### config.mk
export PLATFORM = asap7
export DESIGN_NAME = snoop_bus_ctrl
export DESIGN_NICKNAME = d
export VERILOG_FILES = /design/src/rtl/snoop_bus_ctrl.sv
export SDC_FILE = /design/constraint.sdc
export NUM_CORES = 1
export LEC_CHECK = 0
export BUFFER_PORTS_ARGS = -buffer_cell BUFx2_ASAP7_75t_R
export CAP_MARGIN = 10
export CORE_ASPECT_RATIO = 1.4
export CORE_MARGIN = 1
export CORE_UTILIZATION = 51
export CORNER = BC
export DETAILED_ROUTE_END_ITERATION = 6
export GPL_TIMING_DRIVEN = 0
export PLACE_DENSITY_LB_ADDON = 0.12
export SYNTH_ARGS = -nofsm -noshare
export SYNTH_HDL_FRONTEND = slang
export SYNTH_SLANG_ARGS = --single-unit
### constraint.sdc
# times in ps, capacitances in fF
create_clock -name clk -period 220 [get_ports clk]
set_input_delay 33 -clock clk [delete_from_list [all_inputs] [get_ports clk]]
set_output_delay 33 -clock clk [all_outputs]
set_load 5 [all_outputs]
### src/rtl/snoop_bus_ctrl.sv
// MSI snooping bus controller: round-robin arbitration over NUM_CORES L1 caches,
// a single snoop broadcast per transaction, then a fill from another cache or from dmem.
module snoop_bus_ctrl #(
  parameter int NUM_CORES = 4,
  parameter int ADDR_W    = 13,
  parameter int MEM_LAT   = 4,
  localparam int IDX_W    = $clog2(NUM_CORES)
) (
  input  logic                          clk,
  input  logic                          rst_n,
  // Handshake: req_valid_i[c] is held high until done_o[c] pulses; grant_o stays
  // one-hot on the owner for the whole transaction, and drops the cycle after done.
  input  logic [NUM_CORES-1:0]          req_valid_i,
  input  logic [2*NUM_CORES-1:0]        req_op_i,
  input  logic [ADDR_W*NUM_CORES-1:0]   req_addr_i,
  output logic [NUM_CORES-1:0]          grant_o,
  output logic                          snoop_valid_o,
  output logic [ADDR_W-1:0]             snoop_addr_o,
  input  logic [NUM_CORES-1:0]          snoop_hit_i,
  input  logic [NUM_CORES-1:0]          snoop_dirty_i,
  output logic [NUM_CORES-1:0]          inv_o,
  output logic                          fill_src_o,
  output logic [IDX_W-1:0]              fill_owner_o,
  output logic                          mem_rd_o,
  output logic                          mem_wb_o,
  output logic [NUM_CORES-1:0]          done_o,
  output logic                          busy_o,
  output logic                          err_o,
  output logic [2:0]                    state_dbg_o
);

  localparam int CNT_W = $clog2(MEM_LAT + 1);

  typedef enum logic [2:0] {
    S_IDLE     = 3'd0,
    S_SNOOP    = 3'd1,
    S_MEM_WAIT = 3'd2,
    S_XFER     = 3'd3,
    S_DONE     = 3'd4
  } state_t;

  localparam logic [1:0] OP_RD  = 2'b00;
  localparam logic [1:0] OP_WR  = 2'b01;
  localparam logic [1:0] OP_UPG = 2'b10;
  localparam logic [1:0] OP_RSV = 2'b11;

  state_t               state_q, state_d;
  logic [IDX_W-1:0]     owner_q, owner_d;
  logic [1:0]           op_q, op_d;
  logic [ADDR_W-1:0]    addr_q, addr_d;
  logic [IDX_W-1:0]     rr_ptr_q, rr_ptr_d;
  logic [CNT_W-1:0]     cnt_q, cnt_d;
  logic [IDX_W-1:0]     src_idx_q, src_idx_d;
  logic                 err_q, err_d;

  logic [NUM_CORES-1:0] owner_oh;
  logic [NUM_CORES-1:0] oth_hit;
  logic [NUM_CORES-1:0] oth_dirty;
  logic                 multi_dirty;
  logic [IDX_W-1:0]     dirty_idx;
  logic                 arb_found;
  logic [IDX_W-1:0]     arb_idx;
  logic [IDX_W:0]       cand;

  assign owner_oh    = {{(NUM_CORES-1){1'b0}}, 1'b1} << owner_q;
  // The owner's own snoop response is meaningless for coherence and is dropped.
  assign oth_hit     = snoop_hit_i & ~owner_oh;
  assign oth_dirty   = snoop_dirty_i & ~owner_oh;
  assign multi_dirty = (oth_dirty & (oth_dirty - 1'b1)) != '0;

  always_comb begin
    dirty_idx = '0;
    for (int i = NUM_CORES - 1; i >= 0; i--) begin
      if (oth_dirty[i]) dirty_idx = IDX_W'(i);
    end
  end

  // First requester at or after rr_ptr_q, wrapping modulo NUM_CORES.
  always_comb begin
    arb_found = 1'b0;
    arb_idx   = '0;
    cand      = '0;
    for (int i = 0; i < NUM_CORES; i++) begin
      cand = {1'b0, rr_ptr_q} + (IDX_W+1)'(i);
      if (cand >= (IDX_W+1)'(NUM_CORES)) cand = cand - (IDX_W+1)'(NUM_CORES);
      if (!arb_found && req_valid_i[cand[IDX_W-1:0]]) begin
        arb_found = 1'b1;
        arb_idx   = cand[IDX_W-1:0];
      end
    end
  end

  always_ff @(posedge clk or negedge rst_n) begin
    if (!rst_n) begin
      state_q   <= S_IDLE;
      owner_q   <= '0;
      op_q      <= OP_RD;
      addr_q    <= '0;
      rr_ptr_q  <= '0;
      cnt_q     <= '0;
      src_idx_q <= '0;
      err_q     <= 1'b0;
    end else begin
      state_q   <= state_d;
      owner_q   <= owner_d;
      op_q      <= op_d;
      addr_q    <= addr_d;
      rr_ptr_q  <= rr_ptr_d;
      cnt_q     <= cnt_d;
      src_idx_q <= src_idx_d;
      err_q     <= err_d;
    end
  end

  always_comb begin
    state_d       = state_q;
    owner_d       = owner_q;
    op_d          = op_q;
    addr_d        = addr_q;
    rr_ptr_d      = rr_ptr_q;
    cnt_d         = cnt_q;
    src_idx_d     = src_idx_q;
    err_d         = err_q;
    snoop_valid_o = 1'b0;
    inv_o         = '0;
    fill_src_o    = 1'b0;
    fill_owner_o  = '0;
    mem_rd_o      = 1'b0;
    mem_wb_o      = 1'b0;
    done_o        = '0;
    case (state_q)
      S_IDLE: begin
        if (arb_found) begin
          owner_d = arb_idx;
          op_d    = req_op_i[arb_idx*2 +: 2];
          addr_d  = req_addr_i[arb_idx*ADDR_W +: ADDR_W];
          state_d = S_SNOOP;
        end
      end
      S_SNOOP: begin
        snoop_valid_o = 1'b1;
        src_idx_d     = dirty_idx;
        cnt_d         = '0;
        if (op_q == OP_RSV || multi_dirty) err_d = 1'b1;
        case (op_q)
          OP_UPG: begin
            inv_o   = oth_hit;
            if (oth_dirty != '0) err_d = 1'b1;
            state_d = S_DONE;
          end
          OP_WR: begin
            if (oth_dirty != '0) begin
              state_d = S_XFER;
            end else begin
              inv_o   = oth_hit;
              state_d = S_MEM_WAIT;
            end
          end
          default: begin
            // Read miss, and the reserved op handled as a read miss.
            state_d = (oth_dirty != '0) ? S_XFER : S_MEM_WAIT;
          end
        endcase
      end
      S_MEM_WAIT: begin
        mem_rd_o = (cnt_q == '0);
        if (cnt_q == CNT_W'(MEM_LAT - 1)) state_d = S_DONE;
        else                              cnt_d   = cnt_q + 1'b1;
      end
      S_XFER: begin
        fill_src_o   = 1'b1;
        fill_owner_o = src_idx_q;
        mem_wb_o     = 1'b1;
        if (op_q == OP_WR) inv_o = ~owner_oh;
        state_d      = S_DONE;
      end
      S_DONE: begin
        done_o   = owner_oh;
        rr_ptr_d = (owner_q == IDX_W'(NUM_CORES - 1)) ? '0 : owner_q + 1'b1;
        state_d  = S_IDLE;
      end
      default: state_d = S_IDLE;
    endcase
  end

  assign busy_o       = (state_q != S_IDLE);
  assign grant_o      = busy_o ? owner_oh : '0;
  assign snoop_addr_o = busy_o ? addr_q : '0;
  assign err_o        = err_q;
  assign state_dbg_o  = state_q;

endmodule

==> key figures, run 1 <==
Outcome
  • Status: finished, violations left
  • Failing checks: setup timing

Layout
  • Fin area: 52.5 um^2
  • Fraction of layout cells with a size suffix above 1: 0.605
  • Final Net Count: 523
  • Antenna diode count: 0
  • Most frequent cells in the layout: BUFx2, AND2x2, BUFx6f
  • Most common library cell in the layout ignoring fill and taps: BUFx2
  • Area grow syn2layout: 50.3%

Power and ir drop
  • Clock share of power: 0.039
  • Seq pwr share: 0.194
  • Switch share: 0.448
  • Pwr dens: 38900 nW/um^2
  • Internal: 1.13 mW
  • Comb pwr share: 0.767
  • Peak VDD IR: 0.00865 V
  • Leakage: between 30 and 40 nW
  • P_sw: 0.914 mW

Worst setup path
  • CP startpoint kind: flip-flop
  • Crit path DAT: roughly 230 ps
  • Crit end category: primary output
  • Critical path class: reg -> out
  • Critical Path RT: 187 ps
  • Critical-path maximum fanout: 5
  • Reg2Reg Depth: 9

Yosys
  • Mapped Cells: 292
  • Post-synthesis sequential area ratio: 0.304
  • Synthesized area: 34.9 um^2
  • Syn Area/Cell: approximately 0.12 um^2
  • Synth Register Bits: 28
  • Yosys warning count: 1
  • Post-synth cell types: 32

Clock tree
  • Clock sink total: 28
  • CTS Hold Bufs: 0
  • Clock transition at the registers of the reported paths: 34 ps
  • Root Buffer: BUFx2
  • CTS H-Tree Depth: 1
  • CTS tree: built
  • Cts bufs inserted: 3
  • Clock Latency Late Sink: 39 ps
  • Clock Path Buffers: 2

Placed design
  • Dpl hpwl: 679 um
  • # port buffers: 105
  • Routability cong.: between 0.5 and 0.6
  • Post-DP Area: roughly 46 um^2

Floorplan
  • Die Y: 11.8 um
  • Full die area: about 110 um^2
  • Initial Utilization: 0.534
  • Core area: 65.3 um^2
  • I/O Pins: 110
  • Row cnt: 35
  • Die X-Extent: 8.99 um

Flow run
  • Max-Cap Viols: 0

STA
  • Fin. Hold Viols: 0
  • Rel. slew slack: 0.708
  • Post-route setup slack: -45.6 ps
  • Clock Skews: 4.70 ps
  • Setup TNS: -279 ps
  • Final setup fails: 27
  • Max frequency: 3770 MHz
  • RSZ-0062 raised after global routing: true
  • Slew at the pin closest to its max-slew limit: 93.5 ps
  • Final max-slew violation count: 0
  • Fin crit period: 266 ps
  • Final period util: 1.21

Drt
  • WL/cell: approximately 1.7 um
  • Initial drt markers: 79
  • Post-DRT Antenna Nets: 0
  • Detailed-router iteration count before antenna repair: 4
  • Remaining routing DRC violations: 0
  • Final WL: 896 um
  • DR vias/cell: 6.23
  • Routed vias: 3227

GRT
  • First-pass GRT wire length: between 1000 and 1500 um
  • Total gr overflow: 0
  • GR Util All Layers: 0.0985
  • Vias in the first global route: 3164
  • Largest net degree at the start of global routing: 29

Min path
  • Type of the most critical hold path: in -> async
## stage by stage
stage	hold WS [ps]	cells	power (mW)	setup WS [ps]	utilization
6_report	0.398	518	2.04	-45.6	0.803
5_1_grt	-0.460	518	2.11	-51.7	0.803
4_1_cts	2.24	512	1.79	-45.4	0.748
3_5_place_dp	37.7	494	1.56	-15.6	0.701
3_3_place_gp	37.6	494	1.55	-12.5	0.701
2_1_floorplan	16.1	319	1.34	4.36	-
## worst max-delay path, stage by stage (launching register included)
cell and delay, ps:
DFFASRHQNx1 47, BUFx6f 17, OR2x2 16, OA21x2 12, OA33x2 28, OAI21x1 17
AND4x1 24, OA21x2 18, BUFx6f 14
## final cells by class
class / instances / area (um^2)
repair buffers: 126 / 11.9
tie cells: 28 / 1.22
multi-input cells: 209 / 22.5
plain buffers: 21 / 2.33
fillers: 340 / 12.9
flip-flops and latches: 28 / 10.6
inverters: 32 / 1.55
well taps: 70 / 2.04
clock buffers: 3 / 0.219
clock inverters: 1 / 0.0729
## routing by layer
layer	wire length [um]	part of all wire	up-vias	track usage
M6	0	0	0	0
M7	0	0	-	0
M2	250	0.28	1645	0.164
M1	-	-	1284	-
M5	54	0.060	0	0.0393
M4	114	0.13	57	0.0500
M3	476	0.53	241	0.224
## cell usage after synthesis
| master | number | share of area |
|---|---|---|
| AND2x2 | 54 | 0.14 |
| INVx1 | 31 | 0.039 |
| AO21x1 | 29 | 0.073 |
| NOR2x1 | 29 | 0.073 |
| DFFASRHQNx1 | 28 | 0.30 |
| OA21x2 | 27 | 0.079 |
| AO221x1 | 17 | 0.071 |
| BUFx2 | 11 | 0.023 |
| NAND2x1 | 9 | 0.023 |
| BUFx3 | 7 | 0.018 |
| AOI21x1 | 5 | 0.017 |
| OR3x1 | 5 | 0.013 |
| AND3x1 | 4 | 0.010 |
| AND4x1 | 4 | 0.012 |
| AO32x1 | 4 | 0.013 |
| BUFx6f | 4 | 0.017 |
| OR4x1 | 4 | 0.012 |
| OR2x2 | 3 | 0.0075 |
| OA211x2 | 2 | 0.0067 |
| OA22x2 | 2 | 0.0084 |
| OAI21x1 | 2 | 0.0067 |
| AND3x2 | 1 | 0.0029 |
| AND5x1 | 1 | 0.0033 |
| AO221x2 | 1 | 0.0046 |
| AO22x1 | 1 | 0.0038 |
| AOI221x1 | 1 | 0.0058 |
| INVx2 | 1 | 0.0017 |
| NAND2x2 | 1 | 0.0042 |
| NOR3x1 | 1 | 0.0046 |
| OA222x2 | 1 | 0.0050 |
| OA33x2 | 1 | 0.0042 |
| TIEHIx1 | 1 | 0.0013 |
## cells by family (layout without fill, tap and decap cells)
| group | after synthesis | after routing | synth area share |
|---|---|---|---|
| AND/OR/NAND/NOR | 116 | 116 | 0.299 |
| AO/OA/AOI/OAI | 93 | 93 | 0.298 |
| flip-flops | 28 | 28 | 0.304 |
| buffers and inverters | 54 | 183 | 0.0977 |
| other | 1 | 28 | 0.00125 |
## power by group through the flow
stage / clock [mW] / combinational [mW] / sequential, mW
floorplan: 0 / 0.966 / 0.377
global placement: 0 / 1.17 / 0.383
detailed placement: 0 / 1.18 / 0.385
CTS: 0.0818 / 1.33 / 0.379
global route: 0.0865 / 1.62 / 0.401
finish: 0.0805 / 1.57 / 0.396
## worst paths after layout
path	from	end	slack [ps]
setup / recovery	owner_q[1]$_DFFE_PN0P_	inv_o[1]	-46
hold / removal	rst_n	addr_q[6]$_DFFE_PN0P_	0.4
setup reg to reg	state_dbg_o[2]$_DFFE_PN0P_	addr_q[6]$_DFFE_PN0P_	-0.5
hold reg to reg	err_o$_DFFE_PN0P_	err_o$_DFFE_PN0P_	40
max in group asynchronous	rst_n	cnt_q[1]$_DFFE_PN0P_	195
min in group clk	req_addr_i[26]	addr_q[0]$_DFFE_PN0P_	16
## sequential cells by signal (all words and copies together), names as in the netlist
register / flops
rr_ptr_q: 2
owner_q: 2
src_idx_q: 2
addr_q: 13
op_q: 2
err_o: 1
cnt_q: 3
state_dbg_o: 3
## repair_timing
| item | in CTS | in global routing |
|---|---|---|
| gates cloned | 0 | 1 |
| endpoints found under the setup margin | 23 | 31 |
| pin swaps | 6 | 11 |
| setup buffers | 15 | 6 |
| resized for setup | 49 | 83 |
No activity file was read; power rests on OpenSTA's default activity.
==> run 2, diff against run 1 <==
--- a/config.mk
+++ b/config.mk
@@ -12,7 +12,6 @@
 export CORE_UTILIZATION = 51
 export CORNER = BC
 export DETAILED_ROUTE_END_ITERATION = 6
-export GPL_TIMING_DRIVEN = 0
 export PLACE_DENSITY_LB_ADDON = 0.12
 export SYNTH_ARGS = -nofsm -noshare
 export SYNTH_HDL_FRONTEND = slang
==> run 2 against run 1 <==
  * The run still ends with setup timing unresolved
  * Via count fell by 2.6%
  * Hold slack better by 0.78 ps
  * Largest cell class unchanged
  * Fmax decreased by 0.19%
  * Clock-buffer cell count unchanged
  * Final area down 7.9%
  * Sequential share of layout area increased by 1.7 points
  * Utilization decreased by 6.3 points
  * First-iteration DRC count shrank 16%
  * Combinational power shrank 20%
==> key figures, run 2 (synthesis results as in run 1) <==
STA
  • Final setup fails: 22 (was 27)
  • Fin. Hold Viols: 0 (unchanged)
  • Fin crit period: 266 ps (about the same)
  • Max frequency: 3760 MHz (was 3770 MHz)
  • Slew at the pin closest to its max-slew limit: 96.6 ps (was 93.5 ps)
  • Final max-slew violation count: 0 (unchanged)
  • Post-route setup slack: -46.1 ps (was -45.6 ps)
  • Clock Skews: 4.69 ps (was 4.70 ps)
  • Setup TNS: -429 ps (was -279 ps)
  • Final period util: 1.21 (about the same)
  • RSZ-0062 raised after global routing: true (unchanged)
  • Rel. slew slack: 0.698 (was 0.708)

Worst setup path
  • CP dominant cell by count: OA21x2
  • Critical-path maximum fanout: 5 (unchanged)
  • Worst reg2reg startpoint: rr_ptr_q[1]$_DFFE_PN0P_ (was state_dbg_o[2]$_DFFE_PN0P_)
  • CP max stage cell: DFFASRHQNx1 (unchanged)
  • Reg2reg setup slack: 9 ps (was -0.5 ps)
  • Crit path DAT: 233 ps (about the same)
  • Reg2Reg Depth: 7 (was 9)
  • Max incr delay on CP: 59 ps (was 47 ps)
  • Critical path class: reg -> out (unchanged)
  • Crit Reg-Reg Endpoint: addr_q[5]$_DFFE_PN0P_ (was addr_q[6]$_DFFE_PN0P_)
  • Worst-path cell chain: OR2x2 > OA21x2 > OA33x2 > OAI21x1 > AND4x1 > OA21x2 > BUFx6f (was BUFx6f > OR2x2 > OA21x2 > OA33x2 > OAI21x1 > AND4x1 > OA21x2 > BUFx6f)
  • Critical Path RT: 187 ps (about the same)
  • CP startpoint kind: flip-flop (unchanged)
  • Crit end category: primary output (unchanged)

Layout
  • Area grow syn2layout: 38.4% (was 50.3%)
  • Antenna diode count: 0 (unchanged)
  • Fraction of layout cells with a size suffix above 1: 0.553 (was 0.605)
  • Final Net Count: 518 (was 523)
  • Top reg by flops: addr_q (unchanged)
  • Most frequent cells in the layout: BUFx2, AND2x2, BUFx3 (was BUFx2, AND2x2, BUFx6f)
  • Most common library cell in the layout ignoring fill and taps: BUFx2 (unchanged)
  • Max reg flops: 13 (unchanged)

Clock tree
  • Cts bufs inserted: 3 (unchanged)
  • CTS H-Tree Depth: 1 (unchanged)
  • Clock sink total: 28 (unchanged)
  • Clock Path Buffers: 2 (unchanged)
  • Clock Latency Late Sink: 39 ps (about the same)
  • Clock transition at the registers of the reported paths: 35 ps (was 34 ps)
  • CTS tree: built (unchanged)
  • Root Buffer: BUFx2 (unchanged)
  • CTS Hold Bufs: 0 (unchanged)

Floorplan
  • Row cnt: 35 (unchanged)
  • Core area: 65.3 um^2 (unchanged)
  • I/O Pins: 110 (unchanged)
  • Die Y: 11.8 um (unchanged)
  • Initial Utilization: 0.534 (unchanged)
  • Die X-Extent: 8.99 um (unchanged)
  • Full die area: 106 um^2 (unchanged)

Drt
  • M4 WL: 104 um (was 114 um)
  • DR vias/cell: 6.12 (was 6.23)
  • Routed vias: 3142 (was 3227)
  • Routed M3 length: 410 um (was 476 um)
  • Initial drt markers: 66 (was 79)
  • Detailed-router iteration count before antenna repair: 4 (unchanged)
  • Post-DRT Antenna Nets: 0 (unchanged)
  • Remaining routing DRC violations: 0 (unchanged)
  • Final WL: 826 um (was 896 um)
  • WL M2: 264 um (was 250 um)
  • WL/cell: 1.61 um (was 1.73 um)

Min path
  • Type of the most critical hold path: in -> async (unchanged)

Flow run
  • Max-Cap Viols: 0 (unchanged)

GRT
  • Largest net degree at the start of global routing: 32 (was 29)
  • Vias in the first global route: 3178 (was 3164)
  • GR Util All Layers: 0.0950 (was 0.0985)
  • First-pass GRT wire length: 1330 um (was 1340 um)
  • Total gr overflow: 0 (unchanged)

Placed design
  • # port buffers: 109 (was 105)
  • Place WS: -0.677 ps (was -15.6 ps)
  • Dpl hpwl: 647 um (was 679 um)
  • Routability cong.: 0.566 (was 0.559)

Outcome
  • Failing checks: setup timing (unchanged)
  • Status: finished, violations left (unchanged)

Power and ir drop
  • Pwr dens: 35900 nW/um^2 (was 38900 nW/um^2)
  • Peak VDD IR: 0.00826 V (was 0.00865 V)
  • Leakage: 27.6 nW (was 32.4 nW)
==> run 2: cell count changes in the layout (fill, tap and decap cells not counted), sizes merged <==
cell   before  now
BUF       150  144
AO221      18   19
==> run 2: layout make-up <==
| type | count | area, um^2 |
|---|---|---|
| Sequential cell | 28 | 10.6 |
| Inverter | 32 | 1.50 |
| Clock inverter | 1 | 0.0729 |
| Fill cell | 381 | 17.0 |
| Multi-Input combinational cell | 210 | 21.3 |
| Tap cell | 70 | 2.04 |
| Clock buffer | 3 | 0.219 |
| Timing Repair Buffer | 141 | 11.4 |
| Tie cell | 28 | 1.22 |
==> run 2: what timing repair did <==
item / CTS / global route
cloned: 0 / 1
pin swaps: 4 / 5
gates resized for setup: 28 / 4
endpoints found under the setup margin: 25 / 38
setup buffers: 9 / 1
==> run 2: critical path: cells and delay by family (launching register included) <==
family	cells	cell delay, ps
buffers and inverters	1	14
AOI/OAI and AO/OA	4	75
and+or+nand+nor	2	46
DFF	1	59
==> run 2: per-stage QoR <==
| stage | power [mW] | hold WS, ps | util | cell area (um^2) | std cells |
|---|---|---|---|---|---|
| finish | 1.73 | 1.18 | 0.740 | 48.3 | 513 |
| global route | 1.80 | 2.25 | 0.740 | 48.3 | 513 |
| CTS | 1.72 | 2.25 | 0.735 | 48.0 | 511 |
| detailed placement | 1.57 | 37.4 | 0.706 | 46.1 | 498 |
| global placement | 1.56 | 37.4 | 0.706 | 46.1 | 498 |
| floorplan | 1.34 | 16.1 | - | 36.1 | 319 |
==> run 2: how the worst max path moves through the flow <==
| stage | end | start | cells after the start |
|---|---|---|---|
| floorplan | inv_o[0] | state_dbg_o[2]$_DFFE_PN0P_ | 6 |
| global placement | inv_o[0] | owner_q[1]$_DFFE_PN0P_ | 7 |
| detailed placement | inv_o[1] | owner_q[1]$_DFFE_PN0P_ | 7 |
| CTS | inv_o[1] | owner_q[1]$_DFFE_PN0P_ | 7 |
| global route | inv_o[2] | owner_q[1]$_DFFE_PN0P_ | 7 |
| finish | inv_o[2] | owner_q[1]$_DFFE_PN0P_ | 7 |
==> run 2: per-layer routing <==
layer  up-vias  global-route usage  part of all wire
M7           -                   0                 0
M6           0                   0                 0
M5           0              0.0348             0.056
M4          43              0.0448              0.13
M3         221               0.208              0.50
M2        1600               0.173              0.32
M1        1278                   -                 -
==> run 2: report_power, final <==
part	internal [mW]	total [mW]	switching [mW]
Combinational	0.600	1.26	0.661
Clock	0.0216	0.0828	0.0612
Sequential	0.307	0.389	0.0823
Total	0.929	1.73	0.804
==> run 3, diff against run 2 <==
--- a/config.mk
+++ b/config.mk
@@ -6,7 +6,6 @@
 export NUM_CORES = 1
 export LEC_CHECK = 0
 export BUFFER_PORTS_ARGS = -buffer_cell BUFx2_ASAP7_75t_R
-export CAP_MARGIN = 10
 export CORE_ASPECT_RATIO = 1.4
 export CORE_MARGIN = 1
 export CORE_UTILIZATION = 51
==> constraint.sdc (replaced) <==
# times in ps, capacitances in fF
create_clock -name clk -period 262 [get_ports clk]
set_input_delay 39.3 -clock clk [delete_from_list [all_inputs] [get_ports clk]]
set_output_delay 39.3 -clock clk [all_outputs]
set_load 5 [all_outputs]
==> run 3 against run 2 <==
  * The flow still finishes with violations (setup timing)
  * Utilization shrank 4.5 points
  * Total power shrank 23%
  * Sequential share of layout area grew 1.4 points
  * Critical endpoint is now inv_o[0]
  * Largest cell class unchanged
==> key figures, run 3 (synthesis results as in run 1) <==
Layout
  • Final Net Count: 494 (was 518)
  • Area grow syn2layout: 30.0% (was 38.4%)
  • Fraction of layout cells with a size suffix above 1: 0.514 (was 0.553)
  • Max reg flops: 13 (unchanged)
  • FILL cells: 397 (was 381)
  • Most common library cell in the layout ignoring fill and taps: BUFx2 (unchanged)
  • Top reg by flops: addr_q (unchanged)
  • Fin area: 45.4 um^2 (was 48.3 um^2)
  • Antenna diode count: 0 (unchanged)
  • Most frequent cells in the layout: BUFx2, AND2x2, INVx1 (was BUFx2, AND2x2, BUFx3)

Clock tree
  • Clock Latency Late Sink: 37 ps (was 39 ps)
  • Root Buffer: BUFx2 (unchanged)
  • CTS tree: built (unchanged)
  • CTS H-Tree Depth: 1 (unchanged)
  • Clock transition at the registers of the reported paths: 33 ps (was 35 ps)
  • Clock sink total: 28 (unchanged)
  • Cts bufs inserted: 3 (unchanged)
  • Clock Path Buffers: 2 (unchanged)

Drt
  • Final WL: 774 um (was 826 um)
  • Initial drt markers: 52 (was 66)
  • Routed vias: 3001 (was 3142)
  • DR vias/cell: 6.15 (was 6.12)
  • Detailed-router iteration count before antenna repair: 4 (unchanged)
  • Remaining routing DRC violations: 0 (unchanged)
  • WL/cell: 1.59 um (was 1.61 um)
  • Post-DRT Antenna Nets: 0 (unchanged)

Worst setup path
  • Critical path class: reg -> out (unchanged)
  • Reg2Reg Depth: 6 (was 7)
  • Reg2reg setup slack: 36 ps (was 9 ps)
  • Crit path DAT: 233 ps (about the same)
  • Critical Path RT: 223 ps (was 187 ps)
  • Crit end category: primary output (unchanged)
  • Critical-path maximum fanout: 6 (was 5)
  • Worst reg2reg startpoint: rr_ptr_q[1]$_DFFE_PN0P_ (unchanged)
  • Crit Reg-Reg Endpoint: addr_q[6]$_DFFE_PN0P_ (was addr_q[5]$_DFFE_PN0P_)
  • CP startpoint kind: flip-flop (unchanged)

STA
  • Clock Skews: 3.48 ps (was 4.69 ps)
  • Fin crit period: 272 ps
  • Hold slack: 7.83 ps (was 1.18 ps)
  • Final max-slew violation count: 0 (unchanged)
  • Fin. Hold Viols: 0 (unchanged)
  • RSZ-0062 raised after global routing: true (unchanged)
  • Slew at the pin closest to its max-slew limit: 96.3 ps (was 96.6 ps)
  • Final setup fails: 4 (was 22)
  • Post-route setup slack: -9.81 ps (was -46.1 ps)
  • Rel. slew slack: 0.699 (was 0.698)
  • Max frequency: 3680 MHz
  • Final period util: 1.04
  • Setup TNS: -37.2 ps (was -429 ps)

Placed design
  • Place WS: 19.8 ps (was -0.677 ps)
  • Routability cong.: 0.561 (was 0.566)
  • # port buffers: 109 (unchanged)
  • Dpl hpwl: 626 um (was 647 um)
  • Post-DP Area: 44.5 um^2 (was 46.1 um^2)

Floorplan
  • Die X-Extent: 8.99 um (unchanged)
  • Core area: 65.3 um^2 (unchanged)
  • Initial Utilization: 0.534 (unchanged)
  • Full die area: 106 um^2 (unchanged)
  • Row cnt: 35 (unchanged)
  • I/O Pins: 110 (unchanged)
  • Die Y: 11.8 um (unchanged)

Power and ir drop
  • Pwr dens: 29500 nW/um^2 (was 35900 nW/um^2)
  • Pwr Total: 1.34 mW (was 1.73 mW)
  • Leakage: 24.7 nW (was 27.6 nW)
  • Peak VDD IR: 0.00498 V (was 0.00826 V)

GRT
  • GR Util All Layers: 0.0919 (was 0.0950)
  • GRT busiest layer: M3 (unchanged)
  • Total gr overflow: 0 (unchanged)
  • GR M4 Demand/Resource: 0.0472 (was 0.0448)
  • Largest net degree at the start of global routing: 32 (unchanged)
  • GR M3 Demand/Resource: 0.197 (was 0.208)
  • GRT M2 Usage: 0.168 (was 0.173)
  • Vias in the first global route: 3069 (was 3178)
  • First-pass GRT wire length: 1290 um (was 1330 um)

Min path
  • Type of the most critical hold path: in -> async (unchanged)

Outcome
  • Status: finished, violations left (unchanged)
  • Failing checks: setup timing (unchanged)

Flow run
  • Max-Cap Viols: 0 (unchanged)
## run 3: worst max-delay path by stage
stage,from,end,slack (ps),cells past startpoint
CTS,owner_q[1]$_DFFE_PN0P_,inv_o[1],-10,7
global placement,owner_q[1]$_DFFE_PN0P_,inv_o[1],22,7
detailed placement,owner_q[1]$_DFFE_PN0P_,inv_o[3],20,7
global route,owner_q[0]$_DFFE_PN0P_,inv_o[3],-16,7
finish,owner_q[1]$_DFFE_PN0P_,inv_o[0],-10,7
floorplan,state_dbg_o[2]$_DFFE_PN0P_,inv_o[0],40,6
## run 3: worst max-delay path, stage by stage, from the launching register on
cell and delay (ps):
DFFASRHQNx1 58, OR2x2 22, OA21x2 12, OA33x2 28, OAI21x1 18, AND4x1 24
OA21x2 17, BUFx6f 14
## run 3: area by class of cell
class | instances | area (um^2) | share of cell area
inverters | 32 | 1.41 | 0.0312
repair buffers | 118 | 9.03 | 0.199
flip-flops and latches | 28 | 10.6 | 0.234
clock buffers | 3 | 0.219 | 0.00482
tie cells | 28 | 1.22 | 0.0270
multi-input cells | 209 | 20.8 | 0.459
well taps | 70 | 2.04 | 0.0450
## run 3: routing by layer
layer,wire length (um),vias to the layer above
M7,0,-
M6,0,0
M5,45,0
M4,111,45
M3,378,217
M2,239,1514
M1,-,1225
## run 3: power by group
part	internal (mW)	leakage, nW	total [mW]	switching (mW)
clock network	0.0158	0.130	0.0622	0.0463
registers	0.258	3.19	0.333	0.0755
logic	0.428	21.4	0.945	0.516
total	0.702	24.7	1.34	0.638
## run 3: per-stage QoR
| stage | instances | utilization |
|---|---|---|
| 4_1_cts | 488 | 0.695 |
| 6_report | 488 | 0.695 |
| 2_1_floorplan | 319 | - |
| 5_1_grt | 488 | 0.695 |
| 3_3_place_gp | 481 | 0.681 |
| 3_5_place_dp | 481 | 0.681 |
## run 3: timing repair
| item | in CTS | in global routing |
|---|---|---|
| hold buffers | 0 | 0 |
| gates resized for setup | 12 | 0 |
| setup endpoints to repair | 4 | 4 |
| setup buffers | 4 | 0 |
| pin swaps | 5 | 2 |
